--- src/rtl/serial_sub_pkg.sv ---
// Shared types and defaults for the bit-serial subtractor.
// Used by serial_subtractor (optional signed-overflow output via SERIAL_SUB_OVF_EN).
package serial_sub_pkg;

  localparam int DEFAULT_WIDTH = 8;

  typedef enum logic [1:0] {
    IDLE  = 2'd0,
    SHIFT = 2'd1,
    DONE  = 2'd2
  } state_t;

endpackage : serial_sub_pkg

--- src/rtl/full_sub_cell.sv ---
// Combinational 1-bit full subtractor: d = a - b - bin, with borrow-out.
module full_sub_cell (
  input  logic a,
  input  logic b,
  input  logic bin,
  output logic d,
  output logic bout
);

  logic w_axb;

  assign w_axb = a ^ b;
  assign d     = w_axb ^ bin;
  // Borrow when a<b outright, or when a==b and a borrow is already pending.
  assign bout  = (~a & b) | (~w_axb & bin);

endmodule : full_sub_cell

--- src/rtl/serial_subtractor.sv ---
// Bit-serial WIDTH-bit subtractor, diff = a - b - bin, LSB-first at one bit per clock.
// Define SERIAL_SUB_OVF_EN to enable the signed-overflow output ovf (otherwise tied to 0).
module serial_subtractor
  import serial_sub_pkg::*;
#(
  parameter int WIDTH = DEFAULT_WIDTH
) (
  input  logic             clk,
  input  logic             rst,
  input  logic             start,
  input  logic [WIDTH-1:0] a,
  input  logic [WIDTH-1:0] b,
  input  logic             bin,
  output logic             busy,
  output logic             done,
  output logic [WIDTH-1:0] diff,
  output logic             bout,
  output logic             ovf
);

  localparam int             CW   = $clog2(WIDTH);
  localparam logic [CW-1:0]  LAST = CW'(WIDTH - 1);

  state_t           r_state;
  state_t           w_state_next;
  logic [WIDTH-1:0] r_sa;
  logic [WIDTH-1:0] r_sb;
  logic [WIDTH-1:0] r_sd;
  logic             r_br;
  logic [CW-1:0]    r_cnt;
  logic [WIDTH-1:0] r_diff;
  logic             r_bout;

  logic             w_accept;
  logic             w_last;
  logic             w_d;
  logic             w_bo;

  full_sub_cell u_cell (
    .a    (r_sa[0]),
    .b    (r_sb[0]),
    .bin  (r_br),
    .d    (w_d),
    .bout (w_bo)
  );

  assign w_accept = (r_state == IDLE) && start;
  assign w_last   = (r_state == SHIFT) && (r_cnt == LAST);

  // NOTE: sequential state uses non-blocking assignments so every flop samples pre-edge values.
  always_ff @(posedge clk) begin
    if (rst) begin
      r_state <= IDLE;
    end else begin
      r_state <= w_state_next;
    end
  end

  // NOTE: the default assignment first keeps this block free of inferred latches.
  always_comb begin
    w_state_next = r_state;
    unique case (r_state)
      IDLE:    if (start) w_state_next = SHIFT;
      SHIFT:   if (r_cnt == LAST) w_state_next = DONE;
      DONE:    w_state_next = IDLE;
      default: w_state_next = IDLE;
    endcase
  end

  // NOTE: the work registers are reset too, so an aborted operation leaves no stale partial result.
  always_ff @(posedge clk) begin
    if (rst) begin
      r_sa   <= '0;
      r_sb   <= '0;
      r_sd   <= '0;
      r_br   <= 1'b0;
      r_cnt  <= '0;
      r_diff <= '0;
      r_bout <= 1'b0;
    end else if (w_accept) begin
      r_sa  <= a;
      r_sb  <= b;
      r_br  <= bin;
      r_cnt <= '0;
    end else if (r_state == SHIFT) begin
      r_sa  <= r_sa >> 1;
      r_sb  <= r_sb >> 1;
      r_sd  <= {w_d, r_sd[WIDTH-1:1]};
      r_br  <= w_bo;
      r_cnt <= r_cnt + 1'b1;
      if (w_last) begin
        r_diff <= {w_d, r_sd[WIDTH-1:1]};
        r_bout <= w_bo;
      end
    end
  end

`ifdef SERIAL_SUB_OVF_EN
  // Borrow into the MSB; with the final borrow-out held in r_bout, their XOR is signed overflow.
  logic r_br_msb;

  always_ff @(posedge clk) begin
    if (rst) begin
      r_br_msb <= 1'b0;
    end else if (w_last) begin
      r_br_msb <= r_br;
    end
  end

  assign ovf = r_br_msb ^ r_bout;
`else
  assign ovf = 1'b0;
`endif

  assign busy = (r_state == SHIFT);
  assign done = (r_state == DONE);
  assign diff = r_diff;
  assign bout = r_bout;

endmodule : serial_subtractor

--- config.mk ---
export PLATFORM = asap7
export DESIGN_NAME = serial_subtractor
export DESIGN_NICKNAME = d
export VERILOG_FILES = /design/src/rtl/serial_sub_pkg.sv /design/src/rtl/full_sub_cell.sv /design/src/rtl/serial_subtractor.sv
export SDC_FILE = /design/constraint.sdc
export NUM_CORES = 1
export LEC_CHECK = 0
export ABC_CLOCK_PERIOD_IN_PS = 200
export BUFFER_PORTS_ARGS = -buffer_cell BUFx3_ASAP7_75t_R
export CAP_MARGIN = 0
export CORE_ASPECT_RATIO = 0.7
export CORE_MARGIN = 0.5
export CORE_UTILIZATION = 50
export CORNER = TC
export DETAILED_ROUTE_END_ITERATION = 7
export MAX_ROUTING_LAYER = M5
export PLACE_DENSITY_LB_ADDON = 0.3
export REMOVE_ABC_BUFFERS = 1
export SLEW_MARGIN = 25
export SYNTH_ARGS = -nofsm -noshare
export SYNTH_HDL_FRONTEND = slang
export SYNTH_SLANG_ARGS = --single-unit
--- constraint.sdc ---
# times in ps, capacitances in fF
create_clock -name clk -period 200 [get_ports clk]
set_input_delay 10 -clock clk [delete_from_list [all_inputs] [get_ports clk]]
set_output_delay 10 -clock clk [all_outputs]
set_load 1 [all_outputs]
==> impl_metrics.ini, run 1 <==
[final_layout]
final_net_count = 290
fraction_of_final_layout_cells_with_drive_strength_greater_than_1_pct = 50.2
number_of_diodes_added_for_antenna_fixing = 0
area.growth.synth_to_final_pct = 33.3
finish.instance_area_um2 = 33.2
fillCellCount = 240

[setup_path]
worstPathArrival_ps = 264
worst-path-max-fanout = 6
critPathRequiredTime_ps = 243
critical_path.cell_chain = BUFx3, BUFx3, AND3x4, NOR2x2, BUFx3, AO32x1
library_cell_contributing_the_largest_single_delay_on_the_critical_path = DFFHQNx1_ASAP7_75t_R
cp_slowest_stage_delay_ps = 65
kind_of_end_point_of_the_critical_path = flip-flop
cp-start-kind = flip-flop
worst_path_most_repeated_cell = BUFx3_ASAP7_75t_R
setup.worst_path.class = flip-flop to flip-flop

[drt]
drc = 0
antenna_violating_nets_post_route = 0
route.detailed.vias_per_inst = 6.42
route.vias.total = 1996
dr.pass1.iters = 3
route.detailed.wl_per_inst_um = 1.63
detail_route.iter0.violations = 27
finalWirelength_um = 508

[timing]
final.min_clock_period_ps = 221
worst_slew_pin_slew_ps = 58.3
timing.fmax_mhz = 4530
grt_setup_unrepaired = true
fin_hold_ws_ps = 2.89
timing.setup.tns_ps = -438
setup_ws_ps = -20.9
finalSetupViolations = 30
max-slew-margin-rel_pct = 81.8
final-hold-violation-count = 0
fin_crit_sh_pct = 110
skew_ps = 4.67
timing.final.max_slew_violations = 0

[clocking]
cts_tree = done
cts-buffers-inserted = 5
clk_pin_slew_ps = 35
cts_max_path_buffers = 2
clk_latency_ps = 53
root_buffer_selected_by_cts = BUFx2_ASAP7_75t_R
htreeDepth = 2
clock_sink_count = 38

[worst_hold_path]
worst_hold_path_type = input pin to flip-flop

[logic_synthesis]
ys_seq_elements = 38
synthesis.yosys.warnings = 1
postSynthAreaPerCell_um2 = 0.130
seq_area_frac_synth_pct = 44.5
post_synth_main_area_contributors = DFFHQNx1_ASAP7_75t_R, NAND2x1_ASAP7_75t_R, OA211x2_ASAP7_75t_R
synth_largest_area_cell = DFFHQNx1_ASAP7_75t_R
syn-instance-count = 192
yosysUniqueCellTypes = 24
top_area_cell_type_share_of_the_netlist_area_pct = 44.5
synthesis.area_um2 = 24.9

[die]
pin_count = 32
effective_utilization_at_floorplan_pct = 52.5
floorplan.die.width_um = 9.44
chip_height_um = 6.91
placementRows = 21
core_region_area_um2 = 47.5
die-area_um2 = 65.1

[pwr]
worst_ir_drop_vdd_v = 0.00508
p_leak_uw = 0.0327
p_per_area_mw_per_mm2 = 14000

[run_status]
status = finished, violations left
violated_checks = setup timing

[global_route]
globalRoute.totalOverflow = 0
largest_net_degree_at_the_start_of_global_routing = 19
grt_pass1_vias = 1934
grt_pass1_wl_um = 812
grt_usage_pct = 12.9

[placement]
io_buffer_count = 30
place_area_um2 = 29.6
place.detailed.hpwl_um = 322
place_worst_setup_slack_ps = -13.3
routabilityCongestion = 0.559

[flow_run]
max_cap_viol_count = 0
timing repair:
item	CTS	global route
hold buffers	21	0
hold endpoints to repair	18	0
gates resized for setup	9	3
cloned	2	0
endpoints found under the setup margin	33	29
pin swaps	5	6
setup buffers	5	5
worst max-delay path, delay by kind of cell (launching register included):
kind	cells	cell delay [ps]
buffers and inverters	3	71
flip-flops	1	65
AND/OR/NAND/NOR	2	44
AO/OA/AOI/OAI	1	28
Yosys cell counts (all sizes together):
| cell | number |
|---|---|
| OA211 | 16 |
| OA21 | 5 |
| NAND2 | 32 |
| INV | 26 |
| AO32 | 15 |
| AND3 | 3 |
| OR3 | 5 |
| AOI21 | 2 |
| FA | 1 |
| XNOR2 | 1 |
| TIELO | 1 |
| AO21 | 10 |
| DFFHQN | 38 |
| OAI21 | 1 |
| NOR2 | 6 |
| AND2 | 15 |
| BUF | 14 |
| OR4 | 1 |
power by group:
| group | total [µW] | leakage, µW | switching, µW | internal (µW) |
|---|---|---|---|---|
| clock | 111 | 0.000554 | 73.9 | 36.8 |
| sequential | 250 | 0.00848 | 7.94 | 242 |
| combinational | 103 | 0.0237 | 45.5 | 57.9 |
state kept, by name (all words and copies together), names as in the netlist:
name     cells
diff         8
r_sa         8
r_sb         8
r_sd         7
r_cnt        3
r_state      2
bout         1
r_br         1
cells in the final DEF (no fill, tap or decap), drive strengths merged:
cell and count:
OA211 16, OR3 5, AO21 10, DFFHQN 38, FA 1, NOR2 6
AND2 15, OAI21 1, OR4 1, AOI21 2, XNOR2 1, BUF 88
TIELO 1, NAND2 32, INV 28, OA21 5, AND3 4, AO32 15
stage by stage:
stage          power, µW  cells  util (%)
2_1_floorplan        316    178         -
3_3_place_gp         342    271      62.3
3_5_place_dp         344    271      62.3
4_1_cts              457    306      68.9
5_1_grt              475    311      70.0
6_report             464    311      70.0
final timing paths:
check,cells past startpoint,slack (ps),to,startpoint
min reg2reg,2,71,r_sa[7]$_SDFFE_PP0P_,r_sa[7]$_SDFFE_PP0P_
max reg2reg,6,-21,r_sa[5]$_SDFFE_PP0P_,r_state[1]$_SDFFE_PP0P_
min,3,3,r_sa[0]$_SDFFE_PP0P_,start
max,6,-21,r_sa[5]$_SDFFE_PP0P_,r_state[1]$_SDFFE_PP0P_
metal layers:
layer / track usage [%] / routed length [µm] / part of all wire, % / up-vias
M5: 3.35 / 15 / 3.0 / 0
M4: 2.80 / 40 / 7.9 / 26
M7: - / 0 / 0 / -
M6: - / 0 / 0 / 0
M1: - / - / - / 791
M3: 20.7 / 269 / 53 / 127
M2: 21.4 / 183 / 36 / 1052
cell type report:
type / count / area [µm²] / share of cell area [%]
Timing Repair Buffer: 82 / 7.45 / 22.4
Tie cell: 1 / 0.0437 / 0.132
Tap cell: 42 / 1.22 / 3.69
Timing Repair inverter: 1 / 0.0583 / 0.176
Inverter: 26 / 1.24 / 3.73
Clock buffer: 6 / 0.481 / 1.45
Clock inverter: 1 / 0.0729 / 0.220
Multi-Input combinational cell: 114 / 11.5 / 34.8
Sequential cell: 38 / 11.1 / 33.4
cell families after synthesis:
logic type | count (synthesis) | synth area share, %
AO/OA/AOI/OAI | 49 | 21.5
XOR/XNOR | 1 | 0.644
adder cells (fa/ha/maj) | 1 | 0.820
buffers and inverters | 40 | 9.84
flip-flops | 38 | 44.5
other | 1 | 0.176
AND/OR/NAND/NOR | 62 | 22.5
Note: power is estimated with default switching activity, not from simulation.
==> inputs of run 2 (changes only) <==
--- a/config.mk
+++ b/config.mk
@@ -10,7 +10,7 @@
 export CAP_MARGIN = 0
 export CORE_ASPECT_RATIO = 0.7
 export CORE_MARGIN = 0.5
-export CORE_UTILIZATION = 50
+export CORE_UTILIZATION = 30
 export CORNER = TC
 export DETAILED_ROUTE_END_ITERATION = 7
 export MAX_ROUTING_LAYER = M5
==> run 2 against run 1 <==
  * The flow still finishes with violations (setup timing)
  * Total power increased by 4.8%
  * Routed wire length shrank 5.9%
  * Die area grew 57%
  * Sequential share of layout area decreased by 2.0 points
  * Via count decreased by 3.5%
  * Critical endpoint is now diff[7]$_SDFFE_PP0P_
  * Largest cell class unchanged
  * Largest power group unchanged
  * Highest routed layer unchanged
==> impl_metrics.ini, run 2 (synthesis results as in run 1) <==
[setup_path]
setup.worst_path.class = flip-flop to flip-flop
crit_cells = 5
worst_r2r_startpoint = r_cnt[0]$_SDFFE_PP0P_
critPathRequiredTime_ps = 244
critical_path.cell_chain = OR3x1, OR3x1, BUFx3, NAND2x1, OA211x2
critPathCapture = diff[7]$_SDFFE_PP0P_
library_cell_contributing_the_largest_single_delay_on_the_critical_path = DFFHQNx1_ASAP7_75t_R
worst_path_most_repeated_cell = OR3x1_ASAP7_75t_R
worstPathBufferInverterCount = 1
kind_of_end_point_of_the_critical_path = flip-flop
reg2reg_to = diff[7]$_SDFFE_PP0P_
worst-path-max-fanout = 5
worstPathArrival_ps = 255
worst-r2r-cell-count = 5
cp-start-kind = flip-flop
setup.reg_to_reg.worst_slack_ps = -11
critPathLaunch = r_cnt[0]$_SDFFE_PP0P_
cp_slowest_stage_delay_ps = 56
worst_path_dominant_cell_family = simple AND/OR/NAND/NOR gates

[global_route]
grt_pass1_wl_um = 801
globalRoute.totalOverflow = 0
grt_usage_pct = 7.90
largest_net_degree_at_the_start_of_global_routing = 17
grt_pass1_vias = 1829

[placement]
routabilityCongestion = 0.536
io_buffer_count = 30
placed_cells = 288
place_worst_setup_slack_ps = -8.56
place.detailed.hpwl_um = 301

[drt]
finalWirelength_um = 478
dr.pass1.iters = 3
route.detailed.vias_per_inst = 5.77
detail_route.iter0.violations = 48
drc = 0
antenna_violating_nets_post_route = 0
route.detailed.wl_per_inst_um = 1.43
route.vias.total = 1927

[final_layout]
number_of_diodes_added_for_antenna_fixing = 0
area.growth.synth_to_final_pct = 41.6
layoutNonFillerInstCount = 334
final_net_count = 299
fraction_of_final_layout_cells_with_drive_strength_greater_than_1_pct = 52.5
commonest_cells_after_routing_fill_and_taps_aside = BUFx3_ASAP7_75t_R, DFFHQNx1_ASAP7_75t_R, NAND2x1_ASAP7_75t_R, BUFx2_ASAP7_75t_R, INVx1_ASAP7_75t_R
layout_commonest_cell = BUFx3_ASAP7_75t_R

[timing]
grt_setup_unrepaired = true
fin_crit_sh_pct = 105
final-hold-violation-count = 0
setup_ws_ps = -10.8
timing.fmax_mhz = 4740
finalSetupViolations = 20
max-slew-margin-rel_pct = 82.3
worst_slew_pin_slew_ps = 56.6
skew_ps = 2.66
fin_hold_ws_ps = 3.44
final.min_clock_period_ps = 211
timing.final.max_slew_violations = 0

[clocking]
root_buffer_selected_by_cts = BUFx4_ASAP7_75t_R
clk_pin_slew_ps = 22
htreeDepth = 2
cts-buffers-inserted = 5
cts_tree = done
clock_sink_count = 38
cts_max_path_buffers = 2
clk_latency_ps = 55

[die]
die-area_um2 = 103
floorplan.die.width_um = 11.9
placementRows = 28
pin_count = 32
chip_height_um = 8.62
core_region_area_um2 = 81.6
effective_utilization_at_floorplan_pct = 30.5

[pwr]
p_leak_uw = 0.0362
worst_ir_drop_vdd_v = 0.00509
p_per_area_mw_per_mm2 = 13800

[worst_hold_path]
worst_hold_path.num_cells = 3
worst_hold_path_type = input pin to flip-flop

[run_status]
violated_checks = setup timing
status = finished, violations left

[flow_run]
max_cap_viol_count = 0
run 2: cell types whose count changed in the layout (fill, tap and decap cells not counted), sizes merged:
cell	before	now
BUF	88	99
AND3	4	3
INV	28	27
run 2: what timing repair did:
action,4_1_cts,5_1_grt
endpoints found under the hold margin,18,0
gates resized for setup,14,10
gates cloned,2,1
setup endpoints to repair,28,31
pin swaps,5,13
hold buffers,21,0
setup buffers,9,6
run 2: metrics by stage:
step	area [µm²]	total power [µW]	TNS, ps	utilization [%]
finish	35.3	486	-98.2	43.2
global route	35.3	501	-254	43.2
CTS	34.2	484	-52.6	41.9
detailed placement	30.4	347	-131	37.3
global placement	30.4	347	-135	37.3
floorplan	23.6	316	-1836	-
run 2: worst min path at each step:
stage	startpoint	to	slack [ps]
after global routing	start	r_sa[0]$_SDFFE_PP0P_	2
after detailed placement	rst	r_sa[7]$_SDFFE_PP0P_	29
final	start	r_sa[4]$_SDFFE_PP0P_	3
after CTS	start	r_sa[0]$_SDFFE_PP0P_	3
after global placement	rst	r_sa[7]$_SDFFE_PP0P_	29
after floorplan	rst	r_sa[7]$_SDFFE_PP0P_	5
run 2: worst min-delay path, stage by stage:
cell and delay [ps]:
BUFx3_ASAP7_75t_R 18, AO32x1_ASAP7_75t_R 23, OA21x2_ASAP7_75t_R 23
run 2: metal layers:
metal  wire length [µm]  track usage, %  vias up
M1                    -               -      807
M2                  220            15.7     1021
M3                  215            10.6       79
M4                   29            2.00       20
M5                   12            1.70        0
M6                    0               -        0
M7                    0               -        -
run 2: report_power, final:
group	total (µW)	switching, µW	internal [µW]
sequential	250	7.52	242
clock	126	71.1	55.2
combinational	110	45.5	64.4
total	486	124	362
run 2: area by class of cell:
type | instances | area [µm²]
Timing Repair Buffer | 92 | 8.95
Fill cell | 432 | 46.4
Tap cell | 56 | 1.63
Timing Repair inverter | 1 | 0.0875
Sequential cell | 38 | 11.1
Clock buffer | 7 | 0.656
Tie cell | 1 | 0.0437
Multi-Input combinational cell | 113 | 11.6
Inverter | 26 | 1.25
==> inputs of run 3 (changes only) <==
--- a/config.mk
+++ b/config.mk
@@ -10,7 +10,7 @@
 export CAP_MARGIN = 0
 export CORE_ASPECT_RATIO = 0.7
 export CORE_MARGIN = 0.5
-export CORE_UTILIZATION = 30
+export CORE_UTILIZATION = 50
 export CORNER = TC
 export DETAILED_ROUTE_END_ITERATION = 7
 export MAX_ROUTING_LAYER = M5
@@ -20,3 +20,4 @@
 export SYNTH_ARGS = -nofsm -noshare
 export SYNTH_HDL_FRONTEND = slang
 export SYNTH_SLANG_ARGS = --single-unit
+export TNS_END_PERCENT = 30
==> run 3 against run 2 <==
  * The flow still finishes with violations (setup timing)
  * Largest cell class unchanged
  * Sequential power about the same
  * Register-to-register slack got worse by 9 ps
  * Critical path depth increased by 1
  * Via count increased by 0.62%
  * Sequential share of layout area increased by 2.3 points
==> impl_metrics.ini, run 3 (synthesis results as in run 1) <==
[run_status]
status = finished, violations left
violated_checks = setup timing

[drt]
route.vias.total = 1939
wl_m2_um = 181
dr.pass1.iters = 2
route.detailed.vias_per_inst = 6.30
routed-wl-m4_um = 38
route.detailed.wl_per_inst_um = 1.62
finalWirelength_um = 499
antenna_violating_nets_post_route = 0
detailroute.wirelength.m3_um = 264
detail_route.iter0.violations = 38
drc = 0

[die]
chip_height_um = 6.91
pin_count = 32
die-area_um2 = 65.1
core_region_area_um2 = 47.5
floorplan.die.width_um = 9.44
placementRows = 21
effective_utilization_at_floorplan_pct = 52.5

[timing]
final-hold-violation-count = 0
worst_slew_pin_slew_ps = 58.4
timing.fmax_mhz = 4540
setup_ws_ps = -20.2
fin_crit_sh_pct = 110
max-slew-margin-rel_pct = 81.8
skew_ps = 5.17
finalSetupViolations = 32
final.min_clock_period_ps = 220
timing.final.max_slew_violations = 0
grt_setup_unrepaired = true
timing.setup.tns_ps = -440

[final_layout]
area.growth.synth_to_final_pct = 32.0
final_net_count = 287
number_of_diodes_added_for_antenna_fixing = 0
layout_commonest_cell = BUFx3_ASAP7_75t_R
commonest_cells_after_routing_fill_and_taps_aside = BUFx3_ASAP7_75t_R, DFFHQNx1_ASAP7_75t_R, NAND2x1_ASAP7_75t_R, BUFx2_ASAP7_75t_R, INVx1_ASAP7_75t_R
fraction_of_final_layout_cells_with_drive_strength_greater_than_1_pct = 49.2

[placement]
place.detailed.hpwl_um = 322
io_buffer_count = 30
routabilityCongestion = 0.559

[clocking]
cts_tree = done
cts_max_path_buffers = 2
clock_sink_count = 38
clk_pin_slew_ps = 35
clk_latency_ps = 54
cts-buffers-inserted = 5
root_buffer_selected_by_cts = BUFx2_ASAP7_75t_R
htreeDepth = 2

[pwr]
power_uw = 461
clockPowerShare_pct = 24.1
p_leak_uw = 0.0321
power.share.combinational_pct = 21.9
worst_ir_drop_vdd_v = 0.00503
power_switching_share_pct = 27.5
sequential_group_share_of_total_power_pct = 54.1
net_sw_power_uw = 127
p_per_area_mw_per_mm2 = 14000
p_int_uw = 334

[setup_path]
worst-r2r-cell-count = 6
kind_of_end_point_of_the_critical_path = flip-flop
cp-start-kind = flip-flop
critPathRequiredTime_ps = 240
setup.worst_path.class = flip-flop to flip-flop
worstPathArrival_ps = 260
worst-path-max-fanout = 9

[global_route]
globalRoute.totalOverflow = 0
grt_usage_pct = 12.8
grt_pass1_vias = 1941
largest_net_degree_at_the_start_of_global_routing = 19
grt_pass1_wl_um = 808

[worst_hold_path]
worst_hold_path_type = input pin to flip-flop
worst_hold_path.num_cells = 3

[flow_run]
max_cap_viol_count = 0
[run 3: changes by cell type in the layout (fill, tap and decap cells not counted), moves of 2 or more]
cell and change:
BUFx6f_ASAP7_75t_R -6, BUFx4_ASAP7_75t_R -5, BUFx3_ASAP7_75t_R -4, BUFx12f_ASAP7_75t_R -2
BUFx2_ASAP7_75t_R +2, NAND2x1_ASAP7_75t_R +2, NAND2x2_ASAP7_75t_R -2
[run 3: cell type report]
cell class	count	area (µm²)
fill	242	14.6
multi-input combinational	114	11.5
sequential	38	11.1
timing repair buffer	79	7.13
inverter	26	1.22
tap	42	1.22
clock buffer	6	0.481
clock inverter	1	0.0729
timing repair inverter	1	0.0583
tie	1	0.0437
[run 3: power groups by stage]
stage / Clock [µW] / Sequential (µW) / Combinational, µW
final: 111 / 250 / 101
after global routing: 118 / 250 / 105
after CTS: 110 / 250 / 96.5
after detailed placement: 0 / 260 / 84.6
after global placement: 0 / 260 / 82.7
after floorplan: 0 / 260 / 56.3
[run 3: worst paths after layout]
| kind | start | end | slack (ps) |
|---|---|---|---|
| worst max-delay path | r_state[1]$_SDFFE_PP0P_ | r_cnt[1]$_SDFFE_PP0P_ | -20 |
| worst min-delay path | start | r_sa[0]$_SDFFE_PP0P_ | 3 |
| worst max register to register | r_state[1]$_SDFFE_PP0P_ | r_cnt[1]$_SDFFE_PP0P_ | -20 |
| worst min register to register | r_sa[4]$_SDFFE_PP0P_ | r_sa[3]$_SDFFE_PP0P_ | 71 |
[run 3: routing by layer]
metal / vias to the layer above / part of all wire (%) / track usage [%]
M1: 785 / - / -
M2: 1010 / 36 / 21.1
M3: 115 / 53 / 20.5
M4: 29 / 7.6 / 2.80
M5: 0 / 3.0 / 3.35
M6: 0 / 0 / -
M7: - / 0 / -
[run 3: worst max-delay path: stages, from the launching register on]
cell and delay (ps):
DFFHQNx1_ASAP7_75t_R 66, BUFx3_ASAP7_75t_R 27, BUFx3_ASAP7_75t_R 21, AND3x4_ASAP7_75t_R 30
NOR2x2_ASAP7_75t_R 14, BUFx6f_ASAP7_75t_R 21, AND3x1_ASAP7_75t_R 26
[run 3: timing repair]
action	4_1_cts	5_1_grt
gates resized for setup	8	2
endpoints found under the hold margin	18	0
gates cloned	2	0
setup buffers	4	3
hold buffers	21	0
pin swaps	4	3
setup endpoints to repair	33	29
[run 3: per-stage QoR]
step                      hold WS [ps]  utilization [%]  area (µm²)  cells  worst slack, ps
after floorplan                   4.71                -        23.6    178            -77.4
after global placement            27.3             62.3        29.6    271            -9.77
after detailed placement          28.1             62.3        29.6    271            -13.3
after CTS                      0.00721             68.6        32.5    305            -16.1
after global routing             0.262             69.2        32.9    308            -23.4
final                             2.81             69.2        32.9    308            -20.2
